===== src/rtl/adpll_pkg.sv =====
// Shared types and default gains for the ADPLL gear sequencer.
// The state encoding here is the same encoding driven on state_o.
package adpll_pkg;

    typedef enum logic [2:0] {
        ST_IDLE    = 3'd0,
        ST_ACQUIRE = 3'd1,
        ST_TRACK   = 3'd2,
        ST_LOCKED  = 3'd3,
        ST_FAULT   = 3'd4
    } adpll_state_e;

    localparam logic [2:0] KP_ACQ_DEF = 3'b100;
    localparam logic [3:0] KI_ACQ_DEF = 4'b0100;
    localparam logic [2:0] KP_TRK_DEF = 3'b010;
    localparam logic [3:0] KI_TRK_DEF = 4'b0010;
    localparam logic [2:0] KP_LCK_DEF = 3'b001;
    localparam logic [3:0] KI_LCK_DEF = 4'b0001;

endpackage


===== src/rtl/adpll_edge_sync.sv =====
// Two-flop synchroniser plus registered rising-edge detector. The one-cycle
// strobe is high during the third clk_i cycle after the raw edge.
module adpll_edge_sync (
    input  logic clk_i,
    input  logic reset_i,
    input  logic async_i,
    output logic strobe_o
);

    logic sync0;
    logic sync1;
    logic sync2;

    always_ff @(posedge clk_i or negedge reset_i) begin
        if (!reset_i) begin
            sync0    <= 1'b0;
            sync1    <= 1'b0;
            sync2    <= 1'b0;
            strobe_o <= 1'b0;
        end else begin
            sync0    <= async_i;
            sync1    <= sync0;
            sync2    <= sync1;
            strobe_o <= sync1 & ~sync2;
        end
    end

endmodule


===== src/rtl/adpll_gear_ctrl.sv =====
// Gain-scheduling and lock-detect sequencer: IDLE -> ACQUIRE -> TRACK -> LOCKED,
// with FAULT on acquisition timeout. Define ADPLL_UNLOCK_DETECT_EN to let LOCKED
// fall back to TRACK after UNLOCK_COUNT consecutive large errors.
module adpll_gear_ctrl
    import adpll_pkg::*;
#(
    parameter int ERROR_WIDTH = 8,
    parameter int KP_WIDTH = 3,
    parameter int KI_WIDTH = 4,
    parameter logic [KP_WIDTH-1:0] KP_ACQ = KP_ACQ_DEF,
    parameter logic [KI_WIDTH-1:0] KI_ACQ = KI_ACQ_DEF,
    parameter logic [KP_WIDTH-1:0] KP_TRK = KP_TRK_DEF,
    parameter logic [KI_WIDTH-1:0] KI_TRK = KI_TRK_DEF,
    parameter logic [KP_WIDTH-1:0] KP_LCK = KP_LCK_DEF,
    parameter logic [KI_WIDTH-1:0] KI_LCK = KI_LCK_DEF,
    parameter int ACQ_THRESH = 16,
    parameter int LOCK_THRESH = 2,
    parameter int GEAR_COUNT = 8,
    parameter int LOCK_COUNT = 32,
    parameter int TIMEOUT_SAMPLES = 1024,
`ifdef ADPLL_UNLOCK_DETECT_EN
    parameter int UNLOCK_THRESH = 8,
    parameter int UNLOCK_COUNT = 4,
`endif
    parameter int CNT_WIDTH = 11
) (
    input  logic                   fpga_clk_i,
    input  logic                   reset_i,
    input  logic                   enable_i,
    input  logic                   ref_clk_i,
    input  logic [ERROR_WIDTH-1:0] error_i,
    output logic                   enable_o,
    output logic [KP_WIDTH-1:0]    kp_o,
    output logic [KI_WIDTH-1:0]    ki_o,
    output logic                   locked_o,
    output logic                   fault_o,
    output logic [2:0]             state_o
);

    localparam logic [ERROR_WIDTH-1:0] ACQ_TH  = ERROR_WIDTH'(ACQ_THRESH);
    localparam logic [ERROR_WIDTH-1:0] LOCK_TH = ERROR_WIDTH'(LOCK_THRESH);
    localparam logic [CNT_WIDTH-1:0]   GEAR_N  = CNT_WIDTH'(GEAR_COUNT);
    localparam logic [CNT_WIDTH-1:0]   LOCK_N  = CNT_WIDTH'(LOCK_COUNT);
    localparam logic [CNT_WIDTH-1:0]   TMO_N   = CNT_WIDTH'(TIMEOUT_SAMPLES);
    localparam logic [ERROR_WIDTH-1:0] MOST_NEG = {1'b1, {(ERROR_WIDTH-1){1'b0}}};
    localparam logic [ERROR_WIDTH-1:0] MAX_POS  = {1'b0, {(ERROR_WIDTH-1){1'b1}}};
`ifdef ADPLL_UNLOCK_DETECT_EN
    localparam logic [ERROR_WIDTH-1:0] UNL_TH = ERROR_WIDTH'(UNLOCK_THRESH);
    localparam logic [CNT_WIDTH-1:0]   UNL_N  = CNT_WIDTH'(UNLOCK_COUNT);
`endif

    function automatic logic [CNT_WIDTH-1:0] sat_inc(input logic [CNT_WIDTH-1:0] c);
        return (&c) ? c : c + CNT_WIDTH'(1);
    endfunction

    adpll_state_e state, state_n;
    logic [CNT_WIDTH-1:0] run_cnt, run_n;
    logic [CNT_WIDTH-1:0] tmo_cnt, tmo_n;
`ifdef ADPLL_UNLOCK_DETECT_EN
    logic [CNT_WIDTH-1:0] unl_cnt, unl_n;
`endif
    logic strobe;
    logic [ERROR_WIDTH-1:0] mag;

    adpll_edge_sync u_ref_sync (
        .clk_i    (fpga_clk_i),
        .reset_i  (reset_i),
        .async_i  (ref_clk_i),
        .strobe_o (strobe)
    );

    // Two's-complement magnitude; the most-negative code has no positive twin.
    always_comb begin
        mag = error_i;
        if (error_i == MOST_NEG)
            mag = MAX_POS;
        else if (error_i[ERROR_WIDTH-1])
            mag = ~error_i + ERROR_WIDTH'(1);
    end

    always_ff @(posedge fpga_clk_i or negedge reset_i) begin
        if (!reset_i) begin
            state   <= ST_IDLE;
            run_cnt <= '0;
            tmo_cnt <= '0;
`ifdef ADPLL_UNLOCK_DETECT_EN
            unl_cnt <= '0;
`endif
        end else begin
            state   <= state_n;
            run_cnt <= run_n;
            tmo_cnt <= tmo_n;
`ifdef ADPLL_UNLOCK_DETECT_EN
            unl_cnt <= unl_n;
`endif
        end
    end

    always_comb begin
        state_n = state;
        run_n   = run_cnt;
        tmo_n   = tmo_cnt;
`ifdef ADPLL_UNLOCK_DETECT_EN
        unl_n   = unl_cnt;
`endif
        if (!enable_i) begin
            // Dropping the request wins over anything a strobe would do.
            state_n = ST_IDLE;
            run_n   = '0;
            tmo_n   = '0;
`ifdef ADPLL_UNLOCK_DETECT_EN
            unl_n   = '0;
`endif
        end else begin
            case (state)
                ST_IDLE: begin
                    state_n = ST_ACQUIRE;
                    run_n   = '0;
                    tmo_n   = '0;
                end
                ST_ACQUIRE: begin
                    if (strobe) begin
                        tmo_n = sat_inc(tmo_cnt);
                        run_n = (mag <= ACQ_TH) ? sat_inc(run_cnt) : '0;
                        if (run_n >= GEAR_N) begin
                            state_n = ST_TRACK;
                            run_n   = '0;
                            tmo_n   = '0;
                        end else if (tmo_n >= TMO_N) begin
                            state_n = ST_FAULT;
                        end
                    end
                end
                ST_TRACK: begin
                    if (strobe) begin
                        if (mag > ACQ_TH) begin
                            state_n = ST_ACQUIRE;
                            run_n   = '0;
                            tmo_n   = '0;
                        end else begin
                            run_n = (mag <= LOCK_TH) ? sat_inc(run_cnt) : '0;
                            if (run_n >= LOCK_N) begin
                                state_n = ST_LOCKED;
                                run_n   = '0;
                            end
                        end
                    end
                end
                ST_LOCKED: begin
`ifdef ADPLL_UNLOCK_DETECT_EN
                    if (strobe) begin
                        unl_n = (mag > UNL_TH) ? sat_inc(unl_cnt) : '0;
                        if (unl_n >= UNL_N) begin
                            state_n = ST_TRACK;
                            run_n   = '0;
                            unl_n   = '0;
                        end
                    end
`endif
                end
                ST_FAULT: state_n = ST_FAULT;
                default:  state_n = ST_IDLE;
            endcase
        end
    end

    always_comb begin
        enable_o = 1'b0;
        kp_o     = KP_ACQ;
        ki_o     = KI_ACQ;
        locked_o = 1'b0;
        fault_o  = 1'b0;
        state_o  = state;
        case (state)
            ST_ACQUIRE: enable_o = 1'b1;
            ST_TRACK: begin
                enable_o = 1'b1;
                kp_o     = KP_TRK;
                ki_o     = KI_TRK;
            end
            ST_LOCKED: begin
                enable_o = 1'b1;
                kp_o     = KP_LCK;
                ki_o     = KI_LCK;
                locked_o = 1'b1;
            end
            ST_FAULT: fault_o = 1'b1;
            default: ;
        endcase
    end

endmodule


===== config.mk =====
export PLATFORM = asap7
export DESIGN_NAME = adpll_gear_ctrl
export DESIGN_NICKNAME = d
export VERILOG_FILES = /design/src/rtl/adpll_pkg.sv /design/src/rtl/adpll_edge_sync.sv /design/src/rtl/adpll_gear_ctrl.sv
export SDC_FILE = /design/constraint.sdc
export NUM_CORES = 1
export LEC_CHECK = 0
export ABC_AREA = 1
export BUFFER_PORTS_ARGS = -buffer_cell BUFx4_ASAP7_75t_R
export CAP_MARGIN = 20
export CORE_ASPECT_RATIO = 1.2
export CORE_MARGIN = 1
export CORE_UTILIZATION = 53
export CORNER = BC
export CTS_CLUSTER_DIAMETER = 15
export DETAILED_ROUTE_END_ITERATION = 10
export GPL_TIMING_DRIVEN = 0
export PLACE_DENSITY = 0.85
export SKIP_CTS_REPAIR_TIMING = 1
export SYNTH_ARGS = -nofsm -noshare
export SYNTH_HDL_FRONTEND = slang
export SYNTH_HIERARCHICAL = 1
export SYNTH_MINIMUM_KEEP_SIZE = 0
export SYNTH_SLANG_ARGS = --single-unit

===== constraint.sdc =====
# times in ps, capacitances in fF
create_clock -name fpga_clk_i -period 210 [get_ports fpga_clk_i]
set_input_delay 42 -clock fpga_clk_i [delete_from_list [all_inputs] [get_ports fpga_clk_i]]
set_output_delay 42 -clock fpga_clk_i [all_outputs]
set_load 10 [all_outputs]

==> results.cfg, run 1 <==
[placement]
place_congestion = 0.525
place_hpwl_um = 332
io_buffers = 23
dp_cells = 312
place_area_sq_um = 31.7

[synth]
yosysUniqueCellTypes = 26
synth_top_cell_by_area = DFFASRHQNx1
syn_inst = 212
ys_seq_area_frac = 0.327
syn_area_per_cell_sq_um = 0.126
synth_compound_area_frac = 0.188
synth_simple_gate_area_frac = 0.357
ys_warn_count = 33
ys.flop_type = DFFASRHQNx1
synth_comb_area_leader = simple AND/OR/NAND/NOR gates
async_flop_share = 1.00
synth_common_cells = 31 x NAND2x1, 30 x INVx1, 28 x NOR2x1
synth_xor_area_frac = 0.0421
yosys.area.top_type_share = 0.327
yosysMostFrequentCell = NAND2x1
synth_area_leaders = DFFASRHQNx1 33%, NAND2x1 10%, NOR2x1 9.2%, OAI21x1 7.9%, AOI21x1 5.3%
synth-adder-area-share = 0
syn_area_sq_um = 26.6
synth_seq_cells = 23

[worst_setup_path]
worst_setup_path_start_kind = register
reg2reg_depth = 9
cp_max_fo = 9
cp_top_family = simple AND/OR/NAND/NOR gates
reg2reg_from = state_o[2]
cpPeakStageDelay_ps = 59
crit_start = state_o[2]
r2r_end = tmo_cnt[6]
cp.arrival_ps = 248
crit_chain = AND3x2 > AND2x4 > NOR2x2 > OAI22x1 > AOI21x1 > BUFx6f > NAND2x2 > OAI21x1 > NOR2x1
required_ps = 235
slowest_stage = DFFASRHQNx1
crit_path_end_kind = register
crit_cells = 9
critical_path_buf_inv_count = 1
regToRegSetupSlack_ps = -13
crit_type = register to register
endpoint = tmo_cnt[6]

[timing]
worst_slack_ps = -12.6
fmax_mhz = 4490
finalHoldViolCount = 0
max_slew_margin = 0.809
post-route-period-util = 1.06
tightestPinTransition_ps = 61.0
grt_setup_unrepaired = yes
whs_ps = 7.24
setup_viol = 15
skew_ps = 3.39
drv_slew = 0
min_period_ps = 223

[floorplan]
coreArea_sq_um = 48.6
io_pins = 25
dieWidth_um = 8.47
start_util = 0.548
die_h_um = 9.77
num_rows = 28
fp.dieArea_sq_um = 82.7

[cts]
root_buffer = BUFx2
clk_pin_slew_worst_paths_ps = 29
numCtsBuffers = 3
clk_path_buf_depth = 2
clk_latency_ps = 36
cts_tree = built
htreeDepth = 1
cts_sinks = 23

[route]
wl_um = 447
vias_per_cell = 5.61
drt_pass1_iterations = 3
routedWlPerCell_um = 1.31
ant_nets = 0
drt_iter0_markers = 15
route.detailed.drc = 0
num_vias = 1913

[power]
vdd_drop_max_mv = 4.78
power_density_nw_per_um2 = 17800
power.total_w = 0.000621
leakage_nw = 20.9

[worst_hold_path]
min-delay-start = ref_clk_i
hold_class = primary input to register

[final_layout]
area.growth.synth_to_final_pct = 31.0
final_cell_count_no_fill = 341
n_fill_cell = 224
finalNetCount = 298
n_antenna_cell = 0
fin_area_sq_um = 34.9
final_util = 0.718
drive_above_1_share = 0.365

[global_routing]
track_usage = 0.0634
overflow = 0
grt_max_degree = 24
grt_pass1_wl_um = 693
grt_pass1_vias = 1716

[job]
maxCapViolCount = 0

[outcome]
status = finished, violations left
violations = negative setup slack
-- cell usage in the layout (no fill, tap or decap), types with 11 or more instances in the layout --
cell	count
DFFASRHQNx1	23
OAI21x1	18
NAND2x1	28
NOR2x2	11
INVx1	29
BUFx4	17
AOI21x1	12
TIEHIx1	23
NOR2x1	23
BUFx3	28
-- kinds of logic after synthesis --
group,count (synthesis)
DFF,23
other,3
buffers and inverters,41
and+or+nand+nor,93
xor gates and xnor gates,7
AOI/OAI and AO/OA,45
-- worst min path at each step --
stage	to	cells after the start
final	u_ref_sync/sync0	1
after global routing	u_ref_sync/sync0	1
after CTS	u_ref_sync/sync0	1
after detailed placement	u_ref_sync/sync1	1
after global placement	u_ref_sync/sync1	1
after floorplan	run_cnt[0]	0
-- report_power, final --
group          internal [W]  total (W)  switching [W]
logic              0.000168   0.000414       0.000246
clock network     0.0000256  0.0000752      0.0000496
registers          0.000119   0.000132      0.0000126
-- sequential cells by signal (all words and copies together) (netlist names) --
| register | flops |
|---|---|
| run_cnt | 5 |
| state_o | 3 |
| tmo_cnt | 11 |
| u_ref_sync/strobe_o | 1 |
| u_ref_sync/sync0 | 1 |
| u_ref_sync/sync1 | 1 |
| u_ref_sync/sync2 | 1 |
-- final cells by class --
| class | count | area (sq um) | area share |
|---|---|---|---|
| Timing Repair Buffer | 48 | 4.86 | 0.139 |
| Clock buffer | 4 | 0.292 | 0.00836 |
| Sequential cell | 23 | 8.72 | 0.250 |
| Buffer | 6 | 0.569 | 0.0163 |
| Multi-Input combinational cell | 145 | 16.1 | 0.462 |
| Tap cell | 56 | 1.63 | 0.0468 |
| Tie cell | 24 | 1.05 | 0.0301 |
| Inverter | 35 | 1.65 | 0.0472 |
-- metal layers --
metal  wire [um]  global-route usage  vias to the layer above
M1             -                   -                      776
M2           150               0.126                     1036
M3           249               0.146                       91
M4            38              0.0172                       10
M5             8              0.0143                        0
M6             0                   0                        0
M7             0                   0                        -
-- per-stage QoR --
| stage | setup TNS (ps) | setup slack, ps |
|---|---|---|
| 2_1_floorplan | -496 | -41.9 |
| 3_3_place_gp | -625 | -47.2 |
| 3_5_place_dp | -623 | -47.5 |
| 4_1_cts | -585 | -50.4 |
| 5_1_grt | -234 | -18.1 |
| 6_report | -114 | -12.6 |
Power figures use the tool's default switching activity.
==> inputs of run 2 (changes only) <==
Settings changed: CORE_UTILIZATION 53 to 54, CTS_BUF_LIST set to BUFx8_ASAP7_75t_R, PLACE_DENSITY 0.85 to 0.87, SYNTH_HIERARCHICAL 1 to unset, SYNTH_MINIMUM_KEEP_SIZE 0 to unset.
==> run 2 against run 1 <==
Via count fell by 6.2%. Critical path depth rose by 2. Clock power rose by 60%. Flip-flop and latch count did not move. Synthesized cell count fell by 9.4%. Fmax fell by 0.17%. Clock skew fell by 1.6 ps. Core utilization rose by 5.1 points. The flow still finishes with violations (negative setup slack).
==> results.cfg, run 2 <==
[global_routing]
grt_pass1_vias = 1557
track_usage = 0.0609
grt_pass1_wl_um = 615
grt_max_degree = 24
overflow = 0

[cts]
htreeDepth = 1
root_buffer = BUFx8
clk_latency_ps = 35
cts_tree = built
clk_path_buf_depth = 2
numCtsBuffers = 3
clk_pin_slew_worst_paths_ps = 13
cts_sinks = 23

[synth]
ys_warn_count = 1
synth_top_cell_by_area = DFFASRHQNx1
yosys.area.top_type_share = 0.354
yosysMostFrequentCell = INVx1
syn_inst = 192
syn_area_sq_um = 24.6
synth_common_cells = 34 x INVx1, 23 x DFFASRHQNx1, 22 x NOR2x1
synth_area_leaders = DFFASRHQNx1 35%, NOR2x1 7.8%, NAND2x1 7.5%, INVx1 6.0%, NAND3x1 5.2%
ys_seq_area_frac = 0.354
async_flop_share = 1.00
ys.flop_type = DFFASRHQNx1
synth_seq_cells = 23
yosysUniqueCellTypes = 32
syn_area_per_cell_sq_um = 0.128

[worst_setup_path]
cp_max_fo = 7
crit_path_end_kind = register
worst_setup_path_start_kind = register
cp.arrival_ps = 244
reg2reg_depth = 11
required_ps = 231
crit_type = register to register

[outcome]
violations = negative setup slack
status = finished, violations left

[power]
power_density_nw_per_um2 = 29800
leakage_nw = 20.2
intPower_w = 0.000526
vdd_drop_max_mv = 7.49
switching_share = 0.485
p_comb_frac = 0.731
p_switching_w = 0.000495
p_clk_frac = 0.118
sequentialPowerShare = 0.151
power.total_w = 0.00102

[final_layout]
top_register = tmo_cnt
finalNetCount = 290
largest_reg_flops = 11
n_antenna_cell = 0
multi_input_area_sq_um = 14.2
layout_commonest_cell = BUFx3
final_util = 0.769
drive_above_1_share = 0.379
seqCellArea_sq_um = 8.72
mostFrequentLayoutCells = 33 x BUFx3, 31 x INVx1, 23 x DFFASRHQNx1, 23 x TIEHIx1
n_fill_cell = 218
area.growth.synth_to_final_pct = 39.1

[worst_hold_path]
hold_class = primary input to register
min_path_cells = 1

[timing]
fmax_mhz = 4480
whs_ps = 10.9
post-route-period-util = 1.06
drv_slew = 0
skew_ps = 1.83
setup_viol = 14
tightestPinTransition_ps = 48.0
worst_slack_ps = -13.0
grt_setup_unrepaired = yes
min_period_ps = 223
max_slew_margin = 0.850
finalHoldViolCount = 0

[placement]
place_hpwl_um = 303
dp_slack_ps = -40.2
io_buffers = 23
place_congestion = 0.510

[route]
drt_pass1_iterations = 3
dr_wl_m4_um = 28
routedWlPerCell_um = 1.30
route.detailed.drc = 0
num_vias = 1795
wl_m3_um = 234
routed.top_layer = M5
drt_iter0_markers = 37
wl_m2_um = 158
ant_nets = 0
vias_per_cell = 5.42
wl_um = 431

[floorplan]
start_util = 0.553
coreArea_sq_um = 44.5
dieWidth_um = 8.16
num_rows = 27
die_h_um = 9.39
fp.dieArea_sq_um = 76.6
io_pins = 25

[job]
maxCapViolCount = 0
[run 2: cell types whose count changed after synthesis, sizes merged, moves of 4 or more]
cell,change
AND3,+6
AOI21,-4
INV,+4
NAND2,-12
NOR2,-8
OAI21,-9
XOR2,-5
[run 2: path summary, 6_finish.rpt]
path	to	slack, ps	startpoint
hold / removal	u_ref_sync.sync0	11	ref_clk_i
max in group asynchronous	tmo_cnt[6]	185	reset_i
setup / recovery	tmo_cnt[1]	-13	state_o[2]
hold reg to reg	u_ref_sync.sync1	33	u_ref_sync.sync0
min in group asynchronous	run_cnt[3]	12	reset_i
setup reg to reg	tmo_cnt[1]	-13	state_o[2]
[run 2: kinds of logic after synthesis]
| group | after synthesis | share of synthesized area |
|---|---|---|
| other | 2 | 0.00356 |
| AND/OR/NAND/NOR | 84 | 0.364 |
| buffers and inverters | 44 | 0.0901 |
| flip-flops | 23 | 0.354 |
| XOR/XNOR | 2 | 0.0136 |
| AO/OA/AOI/OAI | 37 | 0.174 |
[run 2: worst max-delay path, stage by stage, from the launching register on]
cell	delay (ps)
DFFASRHQNx1	39
BUFx3	19
AND2x4	18
NAND2x2	9
AO21x2	20
OAI21x1	13
AOI21x1	14
BUFx3	23
AND2x4	20
INVx5	10
OAI21x1	12
NOR2x2	8
[run 2: final cells by class]
cell class / instances / area share
plain buffers: 5 / 0.0107
clock buffers: 3 / 0.0153
flip-flops and latches: 23 / 0.255
repair buffers: 59 / 0.170
tie cells: 24 / 0.0307
multi-input cells: 123 / 0.414
well taps: 54 / 0.0460
inverters: 39 / 0.0571
clock inverters: 1 / 0.00170
[run 2: power by group through the flow]
| stage | Combinational [W] | Clock (W) | Sequential, W |
|---|---|---|---|
| after global placement | 0.000530 | 0 | 0.000183 |
| final | 0.000747 | 0.000120 | 0.000154 |
| after CTS | 0.000533 | 0.000120 | 0.000181 |
| after floorplan | 0.000435 | 0 | 0.000179 |
| after global routing | 0.000770 | 0.000126 | 0.000155 |
| after detailed placement | 0.000532 | 0 | 0.000183 |
[run 2: metal layers]
layer,track usage,up-vias
M4,0.0167,11
M3,0.132,72
M5,0.0187,0
M2,0.128,967
M6,0,0
M1,-,745
M7,0,-
[run 2: stage by stage]
| step | TNS, ps | instances | instance area (sq um) |
|---|---|---|---|
| 2_1_floorplan | -391 | 214 | 25.7 |
| 3_3_place_gp | -405 | 291 | 29.6 |
| 3_5_place_dp | -430 | 291 | 29.6 |
| 4_1_cts | -473 | 295 | 30.2 |
| 5_1_grt | -185 | 331 | 34.2 |
| 6_report | -94.5 | 331 | 34.2 |
